[src/rtl/cnn_pkg.sv]
// rtl/cnn_pkg.sv - shared pixel width default and 3x3 window index constants
package cnn_pkg;

  localparam int DATA_W_DEF = 16;
  localparam int WIN_N      = 9;
  localparam int WIN_COLS   = 3;

  // Row offsets into the flattened, row-major 3x3 window
  localparam int WIN_TOP = 0;
  localparam int WIN_MID = 3;
  localparam int WIN_BOT = 6;

endpackage

[src/rtl/window_gen_3x3_if.sv]
// rtl/window_gen_3x3_if.sv - raster pixel input and 3x3 window output bundle
interface window_gen_3x3_if
  import cnn_pkg::*;
#(
  parameter int DATA_W = DATA_W_DEF
);

  logic signed [DATA_W-1:0] pixel_in;
  logic                     valid_in;
  logic                     sof;
  logic signed [DATA_W-1:0] window [WIN_N];
  logic                     valid_out;
  logic                     frame_done;

  modport master (
    output pixel_in, valid_in, sof,
    input  window, valid_out, frame_done
  );

  modport slave (
    input  pixel_in, valid_in, sof,
    output window, valid_out, frame_done
  );

endinterface

[src/rtl/line_fifo.sv]
// rtl/line_fifo.sv - fixed-delay line buffer: dout is the din accepted DEPTH enables ago
module line_fifo #(
  parameter int DEPTH  = 28,
  parameter int DATA_W = 16
) (
  input  logic                     clk,
  input  logic                     reset,
  input  logic                     en,
  input  logic signed [DATA_W-1:0] din,
  output logic signed [DATA_W-1:0] dout
);

  localparam int            PW   = (DEPTH > 1) ? $clog2(DEPTH) : 1;
  localparam logic [PW-1:0] LAST = PW'(DEPTH - 1);

  logic signed [DATA_W-1:0] mem [DEPTH];
  logic [PW-1:0]            ptr;

  always_ff @(posedge clk or posedge reset) begin
    if (reset) begin
      ptr <= '0;
    end else if (en) begin
      ptr <= (ptr == LAST) ? '0 : ptr + PW'(1);
    end
  end

  // Storage is never cleared; stale entries are masked by the window counters
  always_ff @(posedge clk) begin
    if (en) begin
      mem[ptr] <= din;
    end
  end

  assign dout = mem[ptr];

endmodule

[src/rtl/window_gen_3x3.sv]
// rtl/window_gen_3x3.sv - 3x3 sliding window generator over a raster pixel stream
module window_gen_3x3
  import cnn_pkg::*;
#(
  parameter int IMG_W  = 28,
  parameter int IMG_H  = 28,
  parameter int DATA_W = DATA_W_DEF
) (
  input  logic              clk,
  input  logic              reset,
  window_gen_3x3_if.slave   bus
);

  localparam int            CW       = $clog2(IMG_W);
  localparam int            RW       = $clog2(IMG_H);
  localparam logic [CW-1:0] COL_LAST = CW'(IMG_W - 1);
  localparam logic [RW-1:0] ROW_LAST = RW'(IMG_H - 1);

  logic [CW-1:0] col, cur_col;
  logic [RW-1:0] row, cur_row;
  logic          accept;
  logic          win_hit;

  logic signed [DATA_W-1:0] lb1_dout;
  logic signed [DATA_W-1:0] lb2_dout;
  logic signed [DATA_W-1:0] sh      [WIN_N];
  logic signed [DATA_W-1:0] sh_next [WIN_N];

  assign accept  = bus.valid_in;
  // sof pins the current pixel to the frame origin regardless of counter state
  assign cur_col = bus.sof ? '0 : col;
  assign cur_row = bus.sof ? '0 : row;
  assign win_hit = accept && (cur_row >= RW'(2)) && (cur_col >= CW'(2));

  always_ff @(posedge clk or posedge reset) begin
    if (reset) begin
      col <= '0;
      row <= '0;
    end else if (accept) begin
      if (cur_col == COL_LAST) begin
        col <= '0;
        row <= (cur_row == ROW_LAST) ? '0 : cur_row + RW'(1);
      end else begin
        col <= cur_col + CW'(1);
        row <= cur_row;
      end
    end
  end

  line_fifo #(.DEPTH(IMG_W), .DATA_W(DATA_W)) u_lb1 (
    .clk   (clk),
    .reset (reset),
    .en    (accept),
    .din   (bus.pixel_in),
    .dout  (lb1_dout)
  );

  line_fifo #(.DEPTH(IMG_W), .DATA_W(DATA_W)) u_lb2 (
    .clk   (clk),
    .reset (reset),
    .en    (accept),
    .din   (lb1_dout),
    .dout  (lb2_dout)
  );

  always_comb begin
    for (int r = 0; r < WIN_COLS; r++) begin
      sh_next[r*WIN_COLS]     = sh[r*WIN_COLS + 1];
      sh_next[r*WIN_COLS + 1] = sh[r*WIN_COLS + 2];
    end
    sh_next[WIN_TOP + 2] = lb2_dout;
    sh_next[WIN_MID + 2] = lb1_dout;
    sh_next[WIN_BOT + 2] = bus.pixel_in;
  end

  // The shift array moves on every accepted pixel; the output copy only on valid windows
  always_ff @(posedge clk or posedge reset) begin
    if (reset) begin
      for (int k = 0; k < WIN_N; k++) begin
        sh[k]         <= '0;
        bus.window[k] <= '0;
      end
      bus.valid_out  <= 1'b0;
      bus.frame_done <= 1'b0;
    end else begin
      bus.valid_out  <= win_hit;
      bus.frame_done <= win_hit && (cur_row == ROW_LAST) && (cur_col == COL_LAST);
      if (accept) begin
        sh <= sh_next;
      end
      if (win_hit) begin
        bus.window <= sh_next;
      end
    end
  end

endmodule

[src/flat_wrapper.sv]
// flat-port wrapper written by rule: the top's interface ports become plain ports
module window_gen_3x3_flat import cnn_pkg::*;
#(
  parameter int IMG_W  = 28,
  parameter int IMG_H  = 28,
  parameter int DATA_W = DATA_W_DEF
)
  (clk, reset, bus_pixel_in, bus_valid_in, bus_sof, bus_window, bus_valid_out, bus_frame_done);
  window_gen_3x3_if #(.DATA_W(DATA_W)) bus_i ();
  input  logic clk;
  input  logic reset;
  input wire logic [$bits(bus_i.pixel_in)-1:0] bus_pixel_in;
  input wire logic [$bits(bus_i.valid_in)-1:0] bus_valid_in;
  input wire logic [$bits(bus_i.sof)-1:0] bus_sof;
  output wire logic [$bits(bus_i.window)-1:0] bus_window;
  output wire logic [$bits(bus_i.valid_out)-1:0] bus_valid_out;
  output wire logic [$bits(bus_i.frame_done)-1:0] bus_frame_done;
  assign bus_i.pixel_in = bus_pixel_in;
  assign bus_i.valid_in = bus_valid_in;
  assign bus_i.sof = bus_sof;
  assign bus_window = {>>{bus_i.window}};
  assign bus_valid_out = bus_i.valid_out;
  assign bus_frame_done = bus_i.frame_done;
  window_gen_3x3 #(.IMG_W(IMG_W), .IMG_H(IMG_H), .DATA_W(DATA_W)) u_core (.clk(clk), .reset(reset), .bus(bus_i));
endmodule
[config.mk]
export PLATFORM = asap7
export DESIGN_NAME = window_gen_3x3_flat
export DESIGN_NICKNAME = d
export VERILOG_FILES = /design/src/rtl/cnn_pkg.sv /design/src/rtl/window_gen_3x3_if.sv /design/src/rtl/line_fifo.sv /design/src/rtl/window_gen_3x3.sv /design/src/flat_wrapper.sv
export SDC_FILE = /design/constraint.sdc
export NUM_CORES = 1
export LEC_CHECK = 0
export BUFFER_PORTS_ARGS = -buffer_cell BUFx2_ASAP7_75t_R
export CAP_MARGIN = 20
export CORE_MARGIN = 1.5
export CORE_UTILIZATION = 36
export CORNER = TC
export DETAILED_ROUTE_END_ITERATION = 8
export PLACE_DENSITY = 0.53
export SLEW_MARGIN = 40
export SYNTH_ARGS = -nofsm -noshare
export SYNTH_HDL_FRONTEND = slang
export SYNTH_SLANG_ARGS = --single-unit
[constraint.sdc]
# times in ps, capacitances in fF
create_clock -name clk -period 1770 [get_ports clk]
set_clock_uncertainty 10 [all_clocks]
set_input_delay 354 -clock clk [delete_from_list [all_inputs] [get_ports clk]]
set_output_delay 354 -clock clk [all_outputs]
set_load 5 [all_outputs]
==> results of run 1 <==
-- cell families (layout without fill, tap and decap cells) --
kind of cell	Yosys count	after routing	share of synthesized area [%]
compound gates	2253	2253	29.61
buf+inv	1105	1049	8.488
simple gates	1383	1383	15.63
xor+xnor	3	3	0.06165
flops	1158	1158	46.20
other cells	1	262	0.005604
-- layer usage --
layer	track usage, %	vias to the layer above	share of wire, %
M1	-	19600	-
M2	23.79	30750	43
M3	19.06	2392	48
M4	1.809	233	7.2
M5	1.462	0	2.2
M6	0	0	0
M7	0	-	0
-- critical path, stage by stage --
cell and delay (ps):
BUFx2 32, INVx1 34, NAND2x1 28, OR3x1 20, BUFx3 34, BUFx16f 36
INVx4 24, BUFx12f 30, BUFx16f 30, BUFx3 57, BUFx10 55, BUFx24 49
NAND2x1 26, OA21x2 25
-- power by group through the flow --
stage          registers [mW]  clock network (mW)  logic [mW]
2_1_floorplan            1.55                   0        1.70
3_3_place_gp             1.56                   0        1.97
5_1_grt                  1.55               0.766        2.14
6_report                 1.54               0.735        2.04
3_5_place_dp             1.56                   0        2.01
4_1_cts                  1.54               0.743        2.02
-- cells in the mapped netlist, drive strengths merged, types with 19 or more instances --
master,count
AO21,603
DFFHQN,896
DFFASRHQN,262
OAI21,48
AO221,38
NAND2,1014
AOI21,54
INV,572
AND2,112
AND3,30
OR2,19
NOR2,96
OA211,318
OA21,1146
BUF,533
OR3,68
-- area by class of cell --
type | instances | area [sq um]
Fill cell | 10250 | 1320
Tap cell | 431 | 12.57
Sequential cell | 1158 | 360.6
Inverter | 572 | 25.24
Clock buffer | 104 | 34.25
Clock inverter | 20 | 3.470
Timing Repair Buffer | 353 | 40.68
Multi-Input combinational cell | 3639 | 353.6
Tie cell | 262 | 11.46
-- sequential cells by signal (all words and copies together) (netlist names) --
register and cells:
u_core.row 5, u_core.sh 96, u_core.u_lb2.mem 448, u_core.u_lb1.mem 448, u_core.bus.frame_done 1, u_core.u_lb1.ptr 5
u_core.u_lb2.ptr 5, u_core.bus.window 144, u_core.bus.valid_out 1, u_core.col 5
-- metrics by stage --
step,util [%],setup slack [ps],std cells
6_report,38.94,921.0,6539
4_1_cts,38.66,913.6,6518
3_3_place_gp,36.26,815.8,6310
3_5_place_dp,36.92,806.6,6394
5_1_grt,38.94,906.9,6539
2_1_floorplan,-,682.6,6164
-- final timing paths --
check	start	endpoint	slack, ps	cells past startpoint
max in group asynchronous	reset	u_core.bus.window[4]	1291	5
setup / recovery	bus_sof	u_core.bus.window[23]	921	14
hold reg to reg	u_core.sh[118]	u_core.sh[118]	48	1
hold / removal	u_core.sh[118]	u_core.sh[118]	48	1
min in group asynchronous	reset	u_core.bus.window[80]	245	2
setup reg to reg	u_core.u_lb1.ptr[1]	u_core.u_lb2.mem[19][15]	1140	10
==> key figures, run 1 <==
Run status
  – Status: complete, no violations

Detailed routing
  – Remaining DRCs: 0
  – Initial DRC Count: 1205
  – Via count: between 50000 and 60000
  – Vias per std cell: around 8.1
  – Post-route ant nets: 0
  – Routed WL per cell: around 3.1 um
  – M3 WL: roughly 9600 um
  – Routed WL: around 20000 um
  – DR pass1 iterations: 4
  – Routed wl M4: between 1000 and 1500 um
  – Wire length on M2: ~8500 um

Min path
  – Min-Delay Path Class: register to register

Power
  – Tot Pwr: between 4 and 5 mW
  – PwrDens: approximately 5100 nW/um^2
  – Leak pwr: ~710 nW
  – Sw Pwr: between 1.5 and 2 mW
  – Internal Pwr Total: 2.749 mW
  – Max VDD drop: roughly 2.5 mV
  – Sequential Power Share: between 30% and 40%
  – Clock share of power: 17.0%
  – Switching Share: a little over a third
  – Gate power share: 47.4%

Die
  – Die H: around 50 um
  – DIE AREA: between 2000 and 2500 sq um
  – Die width: around 50 um
  – FP Rows: approximately 170
  – CORE AREA: 2162 sq um
  – Starting Density: 36.11%
  – IO Pins: approximately 170

Cells and area
  – Finished Cell Area: 841.9 sq um
  – Area Overhead vs Synth: 7.863%
  – Most common cell after layout, fill and taps aside: OA21x2
  – Most frequent cells in the layout: OA21x2, NAND2x1, DFFHQNx1
  – Final net count: 6075
  – Fraction of layout cells with a size suffix above 1: ~34%
  – Ant. Diodes: 0

Place
  – IO buf count: ~170
  – Hpwl dp: ~12000 um
  – Final RePlAce weighted congestion: around 0.56
  – Placed Area: approximately 800 sq um

Yosys
  – Post-synthesis cell count: between 5000 and 6000
  – Cell taking the most area after synthesis: DFFHQNx1
  – Post-synth top flop: DFFHQNx1
  – Yosys synthesis warning count: 1
  – Seq/Total Area, Yosys: 46.20%
  – Syn Std Cell Area: a little under 800 sq um
  – Syn Area/Cell: between 0.1 and 0.15 sq um
  – Synth top area cells: DFFHQNx1, OA21x2, DFFASRHQNx1
  – Post-synth top area share: roughly 33%
  – Distinct cell type count after synthesis: 36
  – Synth async-reset ratio: between 20% and 30%
  – Yosys reg bits: 1158

CTS
  – Worst-Skew Late Latency: between 100 and 150 ps
  – Clk sink count: between 1000 and 1500
  – CTS tree: done
  – Post-CTS Repair Setup Buffers: 0
  – TritonCTS Buffers: slightly below 70
  – Clock Path Buffers: 3
  – H-tree depth: 3
  – Post-CTS Hold Fix Bufs: 0
  – CTS resizes: 0
  – Root Buffer: BUFx16f
  – Clock slew at reported path FFs: ~15 ps

Setup path
  – Critical Path RT: 1832 ps
  – CP Capture Type: register
  – CP arrival: around 900 ps
  – CP Launch Type: input pin
  – Peak fanout along the critical path: a little under 70
  – Type of the worst setup path: input pin to register

Global routing
  – All-Layer GR Usage: under 10%
  – Global route total overflow: 0
  – Largest net degree at the start of global routing: around 160
  – Vias in the first global route: around 45000
  – First-pass GRT wire length: ~29000 um

STA
  – Period utilization: 47.96%
  – RSZ-0062 raised after global routing: no
  – Rel. slew slack: 39.43%
  – Worst Tran Pin Value: around 190 ps
  – Final Hold Violating Endpoints: 0
  – Final Slew Violations: 0
  – Min Tclk post-route: roughly 850 ps
  – Final setup fails: 0
  – Max Fclk: 1178 MHz
  – TNS Setup: 0 ps
  – Fin Hold WS: about 48 ps

Run
  – Total of max-cap violations: 0
Note: power is estimated with default switching activity, not from simulation.
==> run 2: changes to the inputs <==
--- a/config.mk
+++ b/config.mk
@@ -5,13 +5,14 @@
 export SDC_FILE = /design/constraint.sdc
 export NUM_CORES = 1
 export LEC_CHECK = 0
+export ABC_AREA = 1
 export BUFFER_PORTS_ARGS = -buffer_cell BUFx2_ASAP7_75t_R
 export CAP_MARGIN = 20
 export CORE_MARGIN = 1.5
 export CORE_UTILIZATION = 36
 export CORNER = TC
 export DETAILED_ROUTE_END_ITERATION = 8
-export PLACE_DENSITY = 0.53
+export PLACE_DENSITY = 0.55
 export SLEW_MARGIN = 40
 export SYNTH_ARGS = -nofsm -noshare
 export SYNTH_HDL_FRONTEND = slang
==> constraint.sdc (replaced) <==
# times in ps, capacitances in fF
create_clock -name clk -period 700 [get_ports clk]
set_clock_uncertainty 10 [all_clocks]
set_input_delay 140 -clock clk [delete_from_list [all_inputs] [get_ports clk]]
set_output_delay 140 -clock clk [all_outputs]
set_load 5 [all_outputs]
==> run 2 against run 1 <==
Compared with the run above:
- worst hold slack got worse by 3.4 ps
- utilization shrank 0.19 points
- clock-buffer cell count grew 2
- largest power group unchanged
==> key figures, run 2 <==
Run status
  – Status: complete, no violations

Yosys
  – Yosys reg bits: 1158 (unchanged)
  – Syn Std Cell Area: 797.7 sq um (+2.2%)
  – Post-synth top area share: 32.76% (-0.72 points)
  – Post-synth top flop: DFFHQNx1
  – Synth cell count leaders: INVx1, DFFHQNx1, NOR2x1, OAI21x1, NAND2x1
  – Seq/Total Area, Yosys: 45.21% (-0.99 points)
  – Synth async-reset ratio: 22.63% (unchanged)
  – Top-count cell post-synth: INVx1
  – Cell taking the most area after synthesis: DFFHQNx1
  – Post-synthesis cell count: 6059 (+2.6%)
  – Syn Area/Cell: 0.1316 sq um (-0.43%)
  – Synth top area cells: DFFHQNx1, DFFASRHQNx1, OAI21x1
  – Yosys synthesis warning count: 1 (unchanged)
  – Distinct cell type count after synthesis: 33 (-8.3%)

Setup path
  – Reg2Reg Depth: 10 (unchanged)
  – Family with the most delay on the worst path: simple AND/OR/NAND/NOR gates
  – Reg2reg end: u_core.u_lb2.mem[1][9]
  – Most frequent CP cell: NOR2x1
  – CP arrival: 604 ps (-306 ps)
  – Delay of the slowest cell on the worst path: 103 ps (+47 ps)
  – Worst reg2reg startpoint: u_core.u_lb1.ptr[0]
  – Critical path buffer and inverter count: 3 (-7)
  – Peak fanout along the critical path: 21 (-69%)
  – Critical Path RT: 762 ps (-1070 ps)
  – Register-to-Register Setup Slack: 157 ps (-983 ps)
  – CP Launch Type: register
  – Crit path max-delay cell type: DFFASRHQNx1
  – CP cell instances: INVx3, NOR2x2, BUFx10, AOI22x1, AOI21x1, NOR2x1, NAND2x1, NOR2x1, BUFx3, OAI21x1
  – Type of the worst setup path: register to register
  – CP Capture Type: register
  – Crit path from: u_core.u_lb1.ptr[0]

Global routing
  – Global route total overflow: 0 (unchanged)
  – All-Layer GR Usage: 8.609% (-0.86 points)
  – Vias in the first global route: 43630 (-2.4%)
  – First-pass GRT wire length: 26870 um (-6.2%)
  – Largest net degree at the start of global routing: 84 (-47%)

STA
  – Min Tclk post-route: ~540 ps
  – TNS Setup: 0 ps (unchanged)
  – Final Hold Violating Endpoints: 0 (unchanged)
  – Final setup fails: 0 (unchanged)
  – Final Slew Violations: 0 (unchanged)
  – Period utilization: 77.55%
  – Worst Tran Pin Value: 189.4 ps (-4.436 ps)
  – Max Fclk: roughly 1800 MHz
  – Rel. slew slack: 40.82% (+1.4 points)
  – Fin Hold WS: 44.68 ps (-3.435 ps)
  – Final setup margin: 157.1 ps (-763.9 ps)
  – RSZ-0062 raised after global routing: no

Die
  – Die H: 50.07 um (+1.0%)
  – Starting Density: 36.31% (+0.20 points)
  – DIE AREA: 2507 sq um (+2.1%)
  – IO Pins: 166 (unchanged)
  – Die width: 50.07 um (+1.0%)
  – FP Rows: 173 (+0.58%)
  – CORE AREA: 2197 sq um (+1.6%)

CTS
  – CTS resizes: 0 (unchanged)
  – CTS tree: done
  – Post-CTS Repair Setup Buffers: 0 (unchanged)
  – Clk sink count: 1158 (unchanged)
  – Clock Path Buffers: 3 (unchanged)
  – Clock slew at reported path FFs: 16 ps (about the same)
  – H-tree depth: 3 (unchanged)
  – Root Buffer: BUFx16f
  – Post-CTS Hold Fix Bufs: 0 (unchanged)
  – Worst-Skew Late Latency: 96 ps (-4 ps)
  – TritonCTS Buffers: 66 (-4.3%)

Place
  – Setup WS pre-CTS: 166.6 ps (-640.1 ps)
  – Hpwl dp: 11840 um (-3.7%)
  – IO buf count: 165 (unchanged)
  – Final RePlAce weighted congestion: 0.5498 (-1.9%)
  – Placed Cells incl. Taps: 6592 (+3.1%)
  – Placed Area: 812.0 sq um (+1.7%)

Power
  – Clock share of power: 16.4% (-0.6 points)
  – Sequential Power Share: 37.0% (+1.4 points)
  – Leak pwr: 634.0 nW (-10%)
  – Switching Share: 42.00% (+5.8 points)
  – Sw Pwr: 4.655 mW (+200%)
  – Max VDD drop: 5.591 mV (+120%)
  – Gate power share: 46.6% (-0.8 points)
  – Internal Pwr Total: 6.427 mW (+130%)
  – PwrDens: 13020 nW/um^2 (+150%)

Cells and area
  – Finished Cell Area: 851.4 sq um (+1.1%)
  – Area Overhead vs Synth: 6.743%
  – Top flop regs: u_core.u_lb1.mem x448, u_core.u_lb2.mem x448, u_core.bus.window x144
  – Final net count: 6262 (+3.1%)
  – Ant. Diodes: 0 (unchanged)
  – Most frequent cells in the layout: INVx1, DFFHQNx1, NOR2x1
  – Finished Layout Cells: 6726 (+2.9%)
  – Fraction of layout cells with a size suffix above 1: 8.486% (-26 points)
  – Most common cell after layout, fill and taps aside: INVx1

Detailed routing
  – Routed WL per cell: 2.722 um (-11%)
  – Via count: 49540 (-6.5%)
  – Remaining DRCs: 0 (unchanged)
  – Vias per std cell: 7.366 (-9.1%)
  – Routed WL: 18310 um (-8.4%)
  – Post-route ant nets: 0 (unchanged)
  – Initial DRC Count: 882 (-27%)
  – DR pass1 iterations: 4 (unchanged)

Min path
  – Min-Delay Path Class: input pin to asynchronous set/reset pin

Run
  – Total of max-cap violations: 0 (unchanged)
run 2: power by group through the flow:
stage          clock network (mW)  logic, mW  registers (mW)
5_1_grt                      1.89       5.45            4.15
3_3_place_gp                    0       5.08            4.17
6_report                     1.81       5.17            4.10
4_1_cts                      1.83       5.17            4.11
3_5_place_dp                    0       5.14            4.17
2_1_floorplan                   0       4.50            4.11
run 2: cell type report:
cell class              instances  area, sq um
inverters                     935        41.25
repair buffers                326        31.81
fillers                     10310         1346
flip-flops and latches       1158        360.6
clock inverters                13        1.939
well taps                     433        12.63
clock buffers                 106        34.42
tie cells                     262        11.46
multi-input cells            3493        357.3
run 2: worst max-delay path by stage:
stage | end | slack (ps) | depth (start not counted)
after floorplan | u_core.bus.frame_done | 196 | 1
after global placement | u_core.bus.window[57] | 171 | 10
after detailed placement | u_core.bus.window[57] | 167 | 10
after CTS | u_core.u_lb2.mem[1][9] | 165 | 10
after global routing | u_core.u_lb2.mem[10][9] | 145 | 10
final | u_core.u_lb2.mem[1][9] | 157 | 10
run 2: kinds of logic (layout without fill, tap and decap cells):
kind of cell              after synthesis  in the layout  share of synthesized area (%)
AOI/OAI and AO/OA                    1835           1835                          25.62
buffers and inverters                1407           1380                          9.989
DFF                                  1158           1158                          45.21
and+or+nand+nor                      1654           1654                          19.10
xor gates and xnor gates                4              4                        0.08043
other                                   1            262                       0.005484
run 2: through the flow:
step | util, % | power (mW)
5_1_grt | 38.76 | 11.49
2_1_floorplan | - | 8.610
4_1_cts | 38.61 | 11.11
3_3_place_gp | 36.85 | 9.248
3_5_place_dp | 36.96 | 9.317
6_report | 38.76 | 11.08
run 2: metal layers:
layer / up-vias / track usage [%] / wire length, um
M4: 244 / 1.600 / 1070
M5: 0 / 1.156 / 360
M2: 28350 / 21.16 / 7857
M1: 19220 / - / -
M6: 0 / 0 / 0
M7: - / 0 / 0
M3: 1732 / 17.83 / 9023
==> run 3: changes to the inputs <==
==> constraint.sdc (replaced) <==
# times in ps, capacitances in fF
create_clock -name clk -period 460 [get_ports clk]
set_clock_uncertainty 10 [all_clocks]
set_input_delay 92 -clock clk [delete_from_list [all_inputs] [get_ports clk]]
set_output_delay 92 -clock clk [all_outputs]
set_load 5 [all_outputs]
==> run 3 against run 2 <==
Compared with the run above:
- sequential share of layout area shrank 0.41 points
- die area is the same
- utilization grew 0.38 points
- final cell count grew 0.86%
- clock-buffer cell count shrank 4
- critical path depth is the same
- highest routed layer unchanged
- global-route usage is essentially flat
- clock power grew 60%
- sequential power grew 52%
- combinational power grew 53%
- first-iteration DRC count shrank 7.4%
- setup slack lost 130 ps
==> key figures, run 3 (synthesized netlist as in run 2, its figures left out) <==
CTS
  – Worst-Skew Late Latency: 100 ps (+4 ps)
  – H-tree depth: 3 (unchanged)
  – Root Buffer: BUFx16f
  – Clock slew at reported path FFs: 16 ps (about the same)
  – CTS tree: done
  – TritonCTS Buffers: 67 (+1.5%)
  – CTS resizes: 0 (unchanged)
  – Clk sink count: 1158 (unchanged)
  – Clock Path Buffers: 3 (unchanged)

Power
  – Internal Pwr Total: 9.911 mW (+54%)
  – Max VDD drop: 8.083 mV (+45%)
  – Switching Share: 41.80% (-0.20 points)
  – PwrDens: 19810 nW/um^2 (+52%)
  – Clock share of power: 17.0% (+0.6 points)
  – Gate power share: 46.4% (-0.2 points)
  – Sequential Power Share: 36.6% (-0.4 points)
  – Sw Pwr: 7.120 mW (+53%)
  – Leak pwr: 648.7 nW (+2.3%)

Setup path
  – Register-to-Register Setup Slack: 23 ps (-134 ps)
  – Type of the worst setup path: register to register
  – CP cell instances: NOR2x2, BUFx10, AOI22x1, AOI21x1, NOR2x1, NAND2x1, NOR2x1, BUFx6f, BUFx3, OAI21x1
  – Worst reg2reg startpoint: u_core.u_lb1.ptr[0]
  – CP arrival: 499 ps (-106 ps)
  – Crit path max-delay cell type: DFFASRHQNx1
  – CP Capture Type: register
  – Peak fanout along the critical path: 66 (+210%)
  – Most frequent CP cell: NOR2x1
  – Delay of the slowest cell on the worst path: 91 ps (-12 ps)
  – Reg2Reg Depth: 10 (unchanged)
  – Reg2reg end: u_core.u_lb2.mem[20][11]
  – CP Launch Type: register
  – Critical Path RT: 522 ps (-240 ps)

Global routing
  – Vias in the first global route: 44330 (+1.6%)
  – Largest net degree at the start of global routing: 107 (+27%)
  – All-Layer GR Usage: 8.562% (-0.047 points)
  – Global route total overflow: 0 (unchanged)
  – First-pass GRT wire length: 26840 um (about the same)

Detailed routing
  – Routed wl M4: 1007 um (-5.9%)
  – Vias per std cell: 7.338 (-0.38%)
  – Wire length on M2: 7678 um (-2.3%)
  – Post-route ant nets: 0 (unchanged)
  – Routed WL: 18140 um (-0.94%)
  – Routed WL per cell: 2.674 um (-1.8%)
  – M3 WL: 9135 um (+1.2%)
  – Remaining DRCs: 0 (unchanged)
  – Via count: 49780 (+0.48%)
  – DR pass1 iterations: 5 (+1)
  – Initial DRC Count: 817 (-7.4%)

Run status
  – Status: complete, no violations

Cells and area
  – Area Overhead vs Synth: 7.792%
  – Most frequent cells in the layout: INVx1, DFFHQNx1, NOR2x1
  – Fraction of layout cells with a size suffix above 1: 9.321% (+0.84 points)
  – Ant. Diodes: 0 (unchanged)
  – Fillcell total: 10390 (+0.76%)
  – Final net count: 6319 (+0.91%)
  – Top flop regs: u_core.u_lb1.mem x448, u_core.u_lb2.mem x448, u_core.bus.window x144
  – Multi-input gate area: 357.3 sq um (unchanged)
  – Register area: 360.6 sq um (unchanged)
  – Most common cell after layout, fill and taps aside: INVx1

Min path
  – Hold Crit Depth: 2
  – Hold path endpoint: u_core.sh[60]
  – Min-Delay Path Class: input pin to register
  – Min-delay src: bus_valid_in

STA
  – RSZ-0062 raised after global routing: no
  – Final Slew Violations: 0 (unchanged)
  – Final Hold Violating Endpoints: 0 (unchanged)
  – TNS Setup: 0 ps (unchanged)
  – Final setup fails: 0 (unchanged)
  – Period utilization: 94.95% (+17 points)
  – Max Fclk: 2290 MHz (+24%)
  – Min Tclk post-route: 436.8 ps (-106.1 ps)
  – Rel. slew slack: 47.83% (+7.0 points)
  – Worst Tran Pin Value: 167.0 ps (-22.42 ps)
  – Fin Hold WS: 19.26 ps (-25.43 ps)

Place
  – Final RePlAce weighted congestion: 0.5510 (+0.22%)
  – Hpwl dp: 11940 um (+0.84%)
  – IO buf count: 165 (unchanged)

Run
  – Total of max-cap violations: 0 (unchanged)

Die
  – IO Pins: 166 (unchanged)
  – CORE AREA: 2197 sq um (unchanged)
  – Die H: 50.07 um (unchanged)
  – FP Rows: 173 (unchanged)
  – Die width: 50.07 um (unchanged)
  – Starting Density: 36.31% (unchanged)
  – DIE AREA: 2507 sq um (unchanged)
-- run 3: area by class of cell --
class,instances,share of cell area (%)
Clock inverter,19,0.3052
Multi-Input combinational cell,3493,41.56
Tap cell,433,1.468
Sequential cell,1158,41.94
Tie cell,262,1.333
Timing Repair Buffer,382,4.419
Inverter,935,4.797
Clock buffer,102,4.178
-- run 3: worst max-delay path, delay by kind of cell, from the launching register on --
| family | cells | cell delay (ps) |
|---|---|---|
| compound gates | 3 | 65 |
| buf+inv | 3 | 114 |
| flops | 1 | 91 |
| simple gates | 4 | 79 |
-- run 3: how the worst max path moves through the flow --
stage	cells past startpoint	start	end	slack, ps
after floorplan	1	reset	u_core.bus.frame_done	4
after global placement	11	u_core.u_lb1.ptr[0]	u_core.u_lb2.mem[5][11]	37
after detailed placement	11	u_core.u_lb1.ptr[0]	u_core.u_lb2.mem[5][11]	32
after CTS	11	u_core.u_lb1.ptr[0]	u_core.u_lb2.mem[6][11]	28
after global routing	10	u_core.u_lb1.ptr[0]	u_core.u_lb2.mem[4][11]	2
final	10	u_core.u_lb1.ptr[0]	u_core.u_lb2.mem[20][11]	23
-- run 3: per-layer routing --
layer	vias to the layer above	track usage, %	share of wire (%)
M1	19340	-	-
M2	28430	20.81	42
M3	1769	18.24	50
M4	239	1.337	5.6
M5	0	1.010	1.7
M6	0	0	0
M7	-	0	0
-- run 3: through the flow --
| step | total power [mW] | instances | instance area (sq um) | util [%] | worst slack (ps) |
|---|---|---|---|---|---|
| after detailed placement | 14.30 | 6659 | 820.2 | 37.34 | 32.19 |
| final | 17.03 | 6784 | 859.8 | 39.14 | 23.24 |
| after CTS | 17.16 | 6781 | 858.9 | 39.09 | 28.49 |
| after global routing | 17.66 | 6784 | 859.8 | 39.14 | 1.843 |
| after floorplan | 13.10 | 6320 | 809.1 | - | 4.478 |
| after global placement | 14.26 | 6658 | 819.8 | 37.32 | 36.63 |
-- run 3: power groups by stage --
stage	registers (mW)	logic [mW]	clock network, mW
final	6.23	7.91	2.89
after global routing	6.31	8.34	3.01
after CTS	6.24	7.99	2.93
after detailed placement	6.34	7.96	0
after global placement	6.34	7.92	0
after floorplan	6.25	6.85	0
-- run 3: what timing repair did --
action | CTS | global route
endpoints found under the setup margin | 0 | 0
hold buffers | 1 | 1
setup buffers | 0 | 0
hold endpoints to repair | 9 | 11
